`src/rtl/lcg_stim_source.sv`:
```
// Stimulus source that fills OUT_W-bit vectors from a 32-bit LCG behind a valid/ready handshake.
// Define LCG_STIM_SIG_EN to add a 32-bit rolling signature of accepted vectors on port sig.
module lcg_stim_source #(
  parameter int unsigned OUT_W = 137,
  parameter logic [31:0] SEED  = 32'd2167613558,
  parameter int unsigned CNT_W = 32
) (
  input  logic             clk,
  input  logic             rst_n,
  input  logic             seed_load,
  input  logic [31:0]      seed_val,
  input  logic             start,
  input  logic [CNT_W-1:0] num_vec,
  input  logic             hold,
  output logic             vec_valid,
  input  logic             vec_ready,
  output logic [OUT_W-1:0] vec_data,
  output logic [CNT_W-1:0] vec_cnt,
  output logic             busy,
  output logic             done
`ifdef LCG_STIM_SIG_EN
  ,
  output logic [31:0]      sig
`endif
);

  localparam int unsigned NW    = (OUT_W + 31) / 32;
  localparam int unsigned IDX_W = (NW > 1) ? $clog2(NW) : 1;

  typedef enum logic [1:0] {StIdle, StFill, StPresent, StDone} state_e;

  state_e           st_q, st_d;
  logic [31:0]      lcg_q, lcg_d, lcg_step;
  logic [IDX_W-1:0] idx_q, idx_d;
  logic [CNT_W-1:0] cnt_q, cnt_d, num_q, num_d, cnt_inc;
  logic             start_go, accept;

  assign lcg_step  = lcg_q * 32'h41C64E6D + 32'h0000_3039;
  assign cnt_inc   = cnt_q + CNT_W'(1);
  assign start_go  = start && (st_q == StIdle || st_q == StDone);
  assign vec_valid = (st_q == StPresent);
  assign accept    = vec_valid && vec_ready;
  assign busy      = (st_q == StFill) || (st_q == StPresent);
  assign done      = (st_q == StDone);
  assign vec_cnt   = cnt_q;

  always_comb begin
    st_d  = st_q;
    lcg_d = lcg_q;
    idx_d = idx_q;
    cnt_d = cnt_q;
    num_d = num_q;
    case (st_q)
      StIdle, StDone: begin
        // Seed applies before a same-cycle start, so the run sees the new seed.
        if (st_q == StIdle && seed_load) lcg_d = seed_val;
        if (start_go) begin
          num_d = num_vec;
          cnt_d = '0;
          idx_d = '0;
          st_d  = StFill;
        end
      end
      StFill: begin
        lcg_d = lcg_step;
        if (idx_q == IDX_W'(NW - 1)) st_d = StPresent;
        else                         idx_d = idx_q + IDX_W'(1);
      end
      StPresent: begin
        if (vec_ready) begin
          cnt_d = cnt_inc;
          if (num_q != '0 && cnt_inc == num_q) begin
            st_d = StDone;
          end else if (!hold) begin
            idx_d = '0;
            st_d  = StFill;
          end
        end
      end
      default: st_d = StIdle;
    endcase
  end

  always_ff @(posedge clk or negedge rst_n) begin
    if (!rst_n) begin
      st_q  <= StIdle;
      lcg_q <= SEED;
      idx_q <= '0;
      cnt_q <= '0;
      num_q <= '0;
    end else begin
      st_q  <= st_d;
      lcg_q <= lcg_d;
      idx_q <= idx_d;
      cnt_q <= cnt_d;
      num_q <= num_d;
    end
  end

`ifdef LCG_STIM_SIG_EN
  logic [31:0] word_pad [NW];
`endif

  // One register per word; the top word holds only the bits that reach vec_data.
  for (genvar k = 0; k < NW; k++) begin : g_word
    localparam int unsigned WK = (k == NW - 1) ? OUT_W - 32 * (NW - 1) : 32;
    logic [WK-1:0] word_q;

    always_ff @(posedge clk or negedge rst_n) begin
      if (!rst_n) begin
        word_q <= '0;
      end else if (st_q == StFill && idx_q == IDX_W'(k)) begin
        word_q <= lcg_step[WK-1:0];
      end
    end

    assign vec_data[32*k +: WK] = word_q;
`ifdef LCG_STIM_SIG_EN
    assign word_pad[k] = 32'(word_q);
`endif
  end

`ifdef LCG_STIM_SIG_EN
  logic [31:0] fold, sig_q;

  always_comb begin
    fold = '0;
    for (int k = 0; k < NW; k++) fold = fold ^ word_pad[k];
  end

  always_ff @(posedge clk or negedge rst_n) begin
    if (!rst_n) begin
      sig_q <= '0;
    end else if (start_go) begin
      sig_q <= '0;
    end else if (accept) begin
      sig_q <= {sig_q[30:0], sig_q[31]} ^ fold;
    end
  end

  assign sig = sig_q;
`endif

endmodule

```
`config.mk`:
```
export PLATFORM = ihp-sg13g2
export DESIGN_NAME = lcg_stim_source
export DESIGN_NICKNAME = d
export VERILOG_FILES = /design/src/rtl/lcg_stim_source.sv
export SDC_FILE = /design/constraint.sdc
export NUM_CORES = 1
export LEC_CHECK = 0
export BUFFER_PORTS_ARGS = -buffer_cell sg13g2_buf_2
export CAP_MARGIN = 20
export CORE_MARGIN = 22
export CORE_UTILIZATION = 63
export DETAILED_ROUTE_END_ITERATION = 6
export PLACE_DENSITY = 0.84
export SETUP_SLACK_MARGIN = 0.15
export SLEW_MARGIN = 0
export SYNTH_ARGS = -nofsm -noshare
export SYNTH_HDL_FRONTEND = slang
export SYNTH_SLANG_ARGS = --single-unit
export TNS_END_PERCENT = 5
```
`constraint.sdc`:
```
create_clock -name clk -period 5.2 [get_ports clk]
set_clock_uncertainty 0.1 [all_clocks]
set_input_delay 0.26 -clock clk [delete_from_list [all_inputs] [get_ports clk]]
set_output_delay 0.26 -clock clk [all_outputs]
set_load 0.01 [all_outputs]
```
==> flow_summary.toml, run 1 <==
[yosys]
ys_types = 40
synth_compound_area_share_pct = 20.3
netlist_instances = 3450
synth_flop_cell = "dfrbpq_1"
syn_area_mm2 = 0.0440
synth_fp_nets = 3520
synth-xor-area-share_pct = 16.9
yosysTopAreaCell = "dfrbpq_1"
yosysSeqAreaShare_pct = 26.5
synth_warnings = 1
synth.top_cells.by_area = "dfrbpq_1, xnor2_1, o21ai_1"
synthTopCellsByCount = "o21ai_1, xnor2_1, nand2_1"
synth_comb_area_leader = "simple AND/OR/NAND/NOR gates"
synth_top_area_share_pct = 26.5
synth_mux_area_share_pct = 3.84
ys_ff_latch = 238
yosys.cell_count.top_type = "o21ai_1"
avgSynthCellArea_um2 = 12.8
synth-simple-area-share_pct = 23.6

[setup_path]
r2r_cells = 30
cp_max_fo = 8
start_kind = "flop"
critical_path_class = "flop to flop"
endpoint_kind = "flop"
r2r-end = "g_word[0].word_q[31]"
slowest_stage = "o21ai_1"
cpPeakStageDelay_ns = 0.28
r2r-start = "lcg_q[8]"
rrSetupSlack_ns = 0.29
crit_required_ns = 5.25
arrival_ns = 4.96

[clock_tree]
clk_pin_slew_ns = 0.03
h-tree-depth = 3
clockBufferDepth = 3
clkLatencyLatePin_ns = 0.30
cts_buffers = 39
cts.sinks = 238
cts_root_buf = "buf_8"
tritoncts = "built"

[floorplanning]
initial_core_util_pct = 63.9
die_x_um = 308
core_mm2 = 0.0689
io_pins = 242
chipHeight_um = 308
tapCellCount = 0
core.rowCount = 69
die_area_mm2 = 0.0950

[sta]
tightest_slew_ns = 0.567
max-slew-margin-rel_pct = 77.4
setup_viol = 0
timing.fmax_mhz = 204
period_share_pct = 94.4
tns_ns = 0
hold_viol = 0
finalMaxSlewViolations = 0
rsz0062_at_grt = "true"
fin_crit_ns = 4.91
drv_fanout = 0

[worst_hold_path]
whs_endpoint = "num_q[31]"
hold_path.class = "input pin to flop"
hold_start = "num_vec[31]"
hold_depth = 2

[global_routing]
busiest_layer = "Metal2"
grt.total_usage_pct = 15.4
antenna_found_initial = 0
grt_use_metal3_pct = 22.2
grt_pass1_wl_mm = 173
grt_max_degree = 9
grtUsagemetal4_pct = 2.11
use_metal2_pct = 39.5
grt_pass1_vias = 24054
overflow = 0

[layout]
drive_gt1_share_pct = 9.18
diodes = 0
area_growth_pct = 7.38
final_cells = 3726
fillerInstances = 3320
final_net_count = 3795
utilization_pct = 68.6

[detailed_routing]
vias_per_cell = 7.23
drc = 0
avgRoutedWirePerCell_um = 31.5
vias = 26921
drtAntennaViolNets = 0
wl_mm = 117
drt-initial-drc-count = 2824
dr.pass1.iters = 5

[outcome]
outcome = "completed"

[job]
max_cap_viol_count = 0

[place]
portBuffers = 241
dp_hpwl_mm = 94.1
dpl.cell_count = 3625
gp_congestion = 0.594
[flip-flops by register name (all words and copies together) (netlist names)]
register	count
g_word.word_q	137
num_q	32
st_q	2
vec_cnt	32
lcg_q	32
idx_q	3
[logic make-up (layout without fill, tap and decap cells)]
family,count (synthesis),count (layout)
flops,238,238
mux,93,93
buf+inv,454,730
xor+xnor,513,513
compound gates,911,911
simple gates,1241,1241
[cells in the final DEF, fill, tap and decap left out, drive strengths merged]
cell / count
nor3: 89
or3: 12
nand3b: 21
inv: 79
and2: 45
xor2: 112
or2: 32
xnor2: 401
dfrbpq: 238
and3: 21
nor2b: 81
and4: 9
a221oi: 33
buf: 651
a21oi: 236
mux2: 93
a22oi: 117
a21o: 73
nand2b: 95
nand3: 101
nor4: 19
nand2: 396
o21ai: 452
nor2: 297
or4: 2
nand4: 21
[how the worst max path moves through the flow]
stage,from,to,cells past startpoint
finish,lcg_q[8],g_word[0].word_q[31],30
global route,lcg_q[8],g_word[0].word_q[31],30
CTS,lcg_q[8],lcg_q[31],28
detailed placement,lcg_q[8],lcg_q[31],28
global placement,lcg_q[8],lcg_q[31],27
floorplan,lcg_q[7],lcg_q[31],34
[stage by stage]
step,setup WS [ns],area [um2],hold slack [ns]
6_report,0.294,47200,0.0627
2_1_floorplan,1.17,44000,0.188
3_3_place_gp,0.361,45000,0.170
3_5_place_dp,0.209,45000,0.175
4_1_cts,0.165,46700,0.0368
5_1_grt,0.0145,47200,0.0277
[repair_timing]
item	in CTS	in global routing
setup endpoints to repair	0	34
setup buffers	0	59
hold buffers	0	0
resized for setup	0	7
[critical path, delay by kind of cell (launching register included)]
| kind | cells | cell delay (ns) |
|---|---|---|
| flip-flops | 1 | 0.26 |
| buffers and inverters | 4 | 0.68 |
| AO/OA/AOI/OAI | 20 | 2.78 |
| XOR/XNOR | 1 | 0.13 |
| AND/OR/NAND/NOR | 5 | 0.77 |
[final cells by class]
| class | count | area (um2) | area share (%) |
|---|---|---|---|
| multi-input cells | 2758 | 28500 | 60.3 |
| repair buffers | 610 | 4970 | 10.5 |
| inverters | 78 | 437 | 0.926 |
| clock inverters | 1 | 7.26 | 0.0154 |
| clock buffers | 41 | 1660 | 3.52 |
| flip-flops and latches | 238 | 11700 | 24.7 |
[layer usage]
| metal | vias up | wire [um] |
|---|---|---|
| Metal2 | 12595 | 54600 |
| Metal4 | 40 | 15000 |
| Metal5 | - | 270 |
| Metal1 | 12319 | - |
| Metal3 | 1967 | 47500 |
Power of run 1 is not shown: default switching activity piles up to over one toggle a cycle in this logic, so the estimate is an artifact.
==> run 2, diff against run 1 <==
--- a/config.mk
+++ b/config.mk
@@ -7,10 +7,10 @@
 export LEC_CHECK = 0
 export BUFFER_PORTS_ARGS = -buffer_cell sg13g2_buf_2
 export CAP_MARGIN = 20
-export CORE_MARGIN = 22
-export CORE_UTILIZATION = 63
+export CORE_UTILIZATION = 56
+export CTS_CLUSTER_DIAMETER = 50
 export DETAILED_ROUTE_END_ITERATION = 6
-export PLACE_DENSITY = 0.84
+export PLACE_DENSITY = 0.79
 export SETUP_SLACK_MARGIN = 0.15
 export SLEW_MARGIN = 0
 export SYNTH_ARGS = -nofsm -noshare
==> constraint.sdc (replaced) <==
create_clock -name clk -period 4.45 [get_ports clk]
set_clock_uncertainty 0.1 [all_clocks]
set_input_delay 0.2225 -clock clk [delete_from_list [all_inputs] [get_ports clk]]
set_output_delay 0.2225 -clock clk [all_outputs]
set_load 0.01 [all_outputs]
==> run 2 against run 1 <==
Against the previous run:
- core utilization fell by 3.0 points
- via count down 0.20%
- critical path depth did not move
- die area rose by 4.6%
- largest cell class unchanged
- first-iteration DRC count down 14%
- non-clock buffer count grew 285
- maximum frequency grew 12%
- worst hold slack got worse by 0.0079 ns
- routed wire length is 1.1% higher
- global-route usage down 0.76 points
- flip-flop and latch count stayed put
==> flow_summary.toml, run 2 (synthesis gave the netlist of run 1 again) <==
[worst_hold_path]
hold_start = "num_vec[14]"
whs_endpoint = "num_q[14]"
hold_depth = 2
hold_path.class = "input pin to flop"

[setup_path]
rrSetupSlack_ns = 0.07
worst_path_most_repeated_cell = "xnor2_1"
critical_path_class = "flop to flop"
cpPeakStageDelay_ns = 0.23
crit_required_ns = 4.49
r2r-start = "lcg_q[10]"
arrival_ns = 4.42
r2r_cells = 30
slowest_stage = "dfrbpq_2"
endpoint_kind = "flop"
cp_max_fo = 8
start_kind = "flop"
r2r-end = "lcg_q[31]"

[floorplanning]
tapCellCount = 0
die_x_um = 315
io_pins = 242
core.rowCount = 73
die_area_mm2 = 0.0994
chipHeight_um = 315
core_mm2 = 0.0772
initial_core_util_pct = 57.0

[clock_tree]
clockBufferDepth = 3
clk_pin_slew_ns = 0.02
cts_buffers = 41
cts.sinks = 238
tritoncts = "built"
cts_hold_buffers = 0
h-tree-depth = 3
cts_root_buf = "buf_16"
clkLatencyLatePin_ns = 0.26

[detailed_routing]
wl_mm = 119
vias_per_cell = 6.69
drc = 0
drtAntennaViolNets = 0
avgRoutedWirePerCell_um = 29.5
vias = 26867
drt-initial-drc-count = 2415
dr.pass1.iters = 5

[global_routing]
grt_max_degree = 9
grt_pass1_vias = 24349
antenna_found_initial = 0
grt.total_usage_pct = 14.7
overflow = 0
grt_pass1_wl_mm = 172

[layout]
final_cell_mix = "buf_1, o21ai_1, xnor2_1"
area_growth_pct = 15.2
diodes = 0
largest_reg_flops = 137
layout_commonest_cell = "buf_1"
final_net_count = 4082
finalInstanceArea_mm2 = 0.0507
fillerInstances = 3940
regMostFlops = "g_word.word_q"
utilization_pct = 65.6
drive_gt1_share_pct = 14.0

[sta]
drv_fanout = 0
max-slew-margin-rel_pct = 75.3
fin_crit_ns = 4.38
hold_viol = 0
whs_ns = 0.0548
rsz0062_at_grt = "true"
final.setup.worst_slack_ns = 0.0709
period_share_pct = 98.4
tightest_slew_ns = 0.619
timing.fmax_mhz = 228
setup_viol = 0
finalMaxSlewViolations = 0

[place]
portBuffers = 241
dp_hpwl_mm = 94.4
post-place-ws_ns = -0.0727
dpl_cell_area_mm2 = 0.0462
gp_congestion = 0.615

[outcome]
outcome = "completed"

[job]
max_cap_viol_count = 0
[run 2: cell count changes in the layout (fill, tap and decap cells not counted), sizes merged]
cell  delta
buf    +287
inv      +2
[run 2: timing repair]
| action | 4_1_cts | 5_1_grt |
|---|---|---|
| setup buffers | 52 | 152 |
| gates resized for setup | 27 | 196 |
| pin swaps | 47 | 194 |
| cloned | 0 | 0 |
| endpoints found under the setup margin | 25 | 42 |
| hold endpoints to repair | 0 | 0 |
[run 2: cell type report]
type	count	area (um2)	share of cell area, %
Clock buffer	43	1930	3.81
Clock inverter	3	29.0	0.0573
Inverter	78	461	0.909
Multi-Input combinational cell	2758	28800	56.9
Sequential cell	238	11700	23.1
Timing Repair Buffer	895	7730	15.3
[run 2: worst max path at each step]
| stage | startpoint | end | slack, ns | depth (start not counted) |
|---|---|---|---|---|
| final | lcg_q[10] | lcg_q[31] | 0.07 | 30 |
| after global routing | lcg_q[5] | g_word[1].word_q[31] | -0.18 | 31 |
| after CTS | lcg_q[7] | g_word[0].word_q[31] | 0.13 | 32 |
| after detailed placement | lcg_q[7] | g_word[3].word_q[31] | -0.07 | 29 |
| after global placement | lcg_q[5] | g_word[3].word_q[31] | -0.007 | 27 |
| after floorplan | lcg_q[7] | lcg_q[31] | 0.42 | 34 |
[run 2: stage by stage]
stage	instances	setup TNS (ns)
final	4015	0
after global routing	4015	-3.20
after CTS	3863	0
after detailed placement	3765	-0.415
after global placement	3765	-0.0133
after floorplan	3450	0
[run 2: critical path, delay by kind of cell, from the launching register on]
kind | cells | cell delay [ns]
AND/OR/NAND/NOR | 6 | 0.79
XOR/XNOR | 7 | 1.16
flip-flops | 1 | 0.23
buffers and inverters | 4 | 0.51
AO/OA/AOI/OAI | 12 | 1.36
multiplexers | 1 | 0.12
[run 2: metal layers]
layer,share of wire (%),vias to the layer above,wire length (um),GRT usage [%]
Metal1,-,12890,-,-
Metal5,0.75,-,888,0.205
Metal4,9.4,67,11100,1.17
Metal2,46,12392,54500,34.7
Metal3,44,1518,52100,23.7
Power of run 2 is left out for the same reason.
==> run 3, diff against run 2 <==
--- a/config.mk
+++ b/config.mk
@@ -5,9 +5,10 @@
 export SDC_FILE = /design/constraint.sdc
 export NUM_CORES = 1
 export LEC_CHECK = 0
+export ABC_AREA = 1
 export BUFFER_PORTS_ARGS = -buffer_cell sg13g2_buf_2
 export CAP_MARGIN = 20
-export CORE_UTILIZATION = 56
+export CORE_UTILIZATION = 55
 export CTS_CLUSTER_DIAMETER = 50
 export DETAILED_ROUTE_END_ITERATION = 6
 export PLACE_DENSITY = 0.79
==> run 3 against run 2 <==
Against the previous run:
- largest cell class unchanged
- die area is 16% lower
- flip-flop and latch count unchanged
- cell count down 21%
- via count is 27% lower
- highest routed layer unchanged
- global-route usage is 1.9 points lower
==> flow_summary.toml, run 3 <==
[yosys]
synth_flop_cell = "dfrbpq_1"
ys_ff_latch = 238
synthTopCellsByCount = "nand2_1, xnor2_1, nor2_1"
avgSynthCellArea_um2 = 13.1
yosys.cell_count.top_type = "nand2_1"
synth_fp_nets = 2789
synth_top_area_share_pct = 32.8
netlist_instances = 2719
synth_warnings = 1
synth.top_cells.by_area = "dfrbpq_1, xnor2_1, nand2_1"
yosysSeqAreaShare_pct = 32.8
yosysTopAreaCell = "dfrbpq_1"
ys_types = 34
syn_area_mm2 = 0.0355

[layout]
drive_gt1_share_pct = 16.5
layout_commonest_cell = "nand2_1"
final_net_count = 3231
fillerInstances = 3148
area_growth_pct = 14.5
regMostFlops = "g_word.word_q"
diodes = 0
largest_reg_flops = 137
final_cell_mix = "nand2_1, xnor2_1, nor2_1"

[global_routing]
grtUsagemetal4_pct = 0.607
grt_max_degree = 9
antenna_found_initial = 0
grt.total_usage_pct = 12.8
grt_pass1_vias = 18396
busiest_layer = "Metal2"
use_metal2_pct = 30.5
grt_pass1_wl_mm = 128
overflow = 0
grt_use_metal3_pct = 20.8

[floorplanning]
tapCellCount = 0
initial_core_util_pct = 56.2
die_area_mm2 = 0.0836
core.rowCount = 66
chipHeight_um = 289
io_pins = 242
core_mm2 = 0.0632
die_x_um = 289

[sta]
drv_fanout = 0
period_share_pct = 95.3
tightest_slew_ns = 0.563
rsz0062_at_grt = "true"
timing.fmax_mhz = 236
fin_crit_ns = 4.24
max-slew-margin-rel_pct = 77.6
final.setup.worst_slack_ns = 0.209
finalMaxSlewViolations = 0
setup_viol = 0
hold_viol = 0

[setup_path]
start_kind = "flop"
cpPeakStageDelay_ns = 0.21
worst_path_most_repeated_cell = "nor2_2"
rrSetupSlack_ns = 0.21
r2r_cells = 45
crit_required_ns = 4.51
critical_path_class = "flop to flop"
arrival_ns = 4.30
slowest_stage = "dfrbpq_2"
endpoint_kind = "flop"
r2r-end = "idx_q[2]"
crit_path_start = "vec_cnt[0]"
cp_max_fo = 4
r2r-start = "vec_cnt[0]"

[clock_tree]
clockBufferDepth = 3
clkLatencyLatePin_ns = 0.29
cts_root_buf = "buf_8"
h-tree-depth = 3
tritoncts = "built"
clk_pin_slew_ns = 0.02
cts.sinks = 238
cts_buffers = 40

[place]
post-place-ws_ns = 0.145
dp_hpwl_mm = 69.9
portBuffers = 241
gp_congestion = 0.622

[detailed_routing]
vias = 19662
drtAntennaViolNets = 0
wl_mm = 86.9
drt-initial-drc-count = 1554
route.metal4.wl_mm = 5.80
vias_per_cell = 6.21
dr_wl_metal3_mm = 38.7
wl_metal2_mm = 41.7
drc = 0
avgRoutedWirePerCell_um = 27.4
dr.pass1.iters = 5

[worst_hold_path]
hold_start = "num_vec[14]"
hold_depth = 2
whs_endpoint = "num_q[14]"
hold_path.class = "input pin to flop"

[job]
max_cap_viol_count = 0

[outcome]
outcome = "completed"
[run 3: cell types whose count changed in the layout (fill, tap and decap cells not counted), moves of 57 or more]
cell and change:
a22oi_1 -87, buf_2 -81, nor3_1 -60, o21ai_1 -305, xnor2_1 -91, inv_1 +191, nand2_2 +66, mux2_1 -57
buf_1 -263
[run 3: repair_timing]
| action | in CTS | in global routing |
|---|---|---|
| pin swaps | 1 | 110 |
| setup buffers | 2 | 140 |
| endpoints found under the setup margin | 8 | 69 |
| hold endpoints to repair | 8 | 1 |
| hold buffers | 8 | 1 |
| resized for setup | 0 | 100 |
[run 3: through the flow]
step | cells | cell area (um2) | hold slack (ns) | util (%) | TNS (ns)
floorplan | 2719 | 35500 | 0.182 | - | 0
global placement | 2968 | 37300 | 0.181 | 59.0 | 0
detailed placement | 2968 | 37300 | 0.191 | 59.0 | 0
CTS | 3025 | 39200 | 0.00151 | 62.0 | 0
global route | 3166 | 40700 | 0.000784 | 64.3 | -0.331
finish | 3166 | 40700 | 0.0206 | 64.3 | 0
[run 3: cell families after synthesis]
family / share of synthesized area (%)
mux: 1.84
compound gates: 12.7
flops: 32.8
xor+xnor: 19.0
simple gates: 25.0
buf+inv: 8.62
[run 3: how the worst max path moves through the flow]
stage | cells after the start | slack, ns | to
after floorplan | 44 | 0.92 | idx_q[2]
after global placement | 43 | 0.35 | idx_q[2]
after detailed placement | 43 | 0.15 | idx_q[2]
after CTS | 41 | 0.13 | g_word[0].word_q[31]
after global routing | 45 | -0.08 | idx_q[2]
final | 45 | 0.21 | idx_q[2]
[run 3: final cells by class]
cell class                      instances  area, um2  area share, %
Inverter                              292       1690           4.16
Clock inverter                          4       21.8         0.0535
Timing Repair Buffer                  526       4520           11.1
Sequential cell                       238      11700           28.7
Clock buffer                           43       1710           4.21
Multi-Input combinational cell       2063      21000           51.7
[run 3: critical path: cells and delay by family, from the launching register on]
family	cells	cell delay [ns]
compound gates	3	0.24
flops	1	0.21
xor+xnor	1	0.12
buf+inv	11	0.63
simple gates	30	2.81
[run 3: layer usage]
layer	share of wire, %	vias up
Metal4	6.7	29
Metal3	45	913
Metal2	48	9028
Metal5	0.75	-
Metal1	-	9692
Power of run 3 is left out for the same reason.
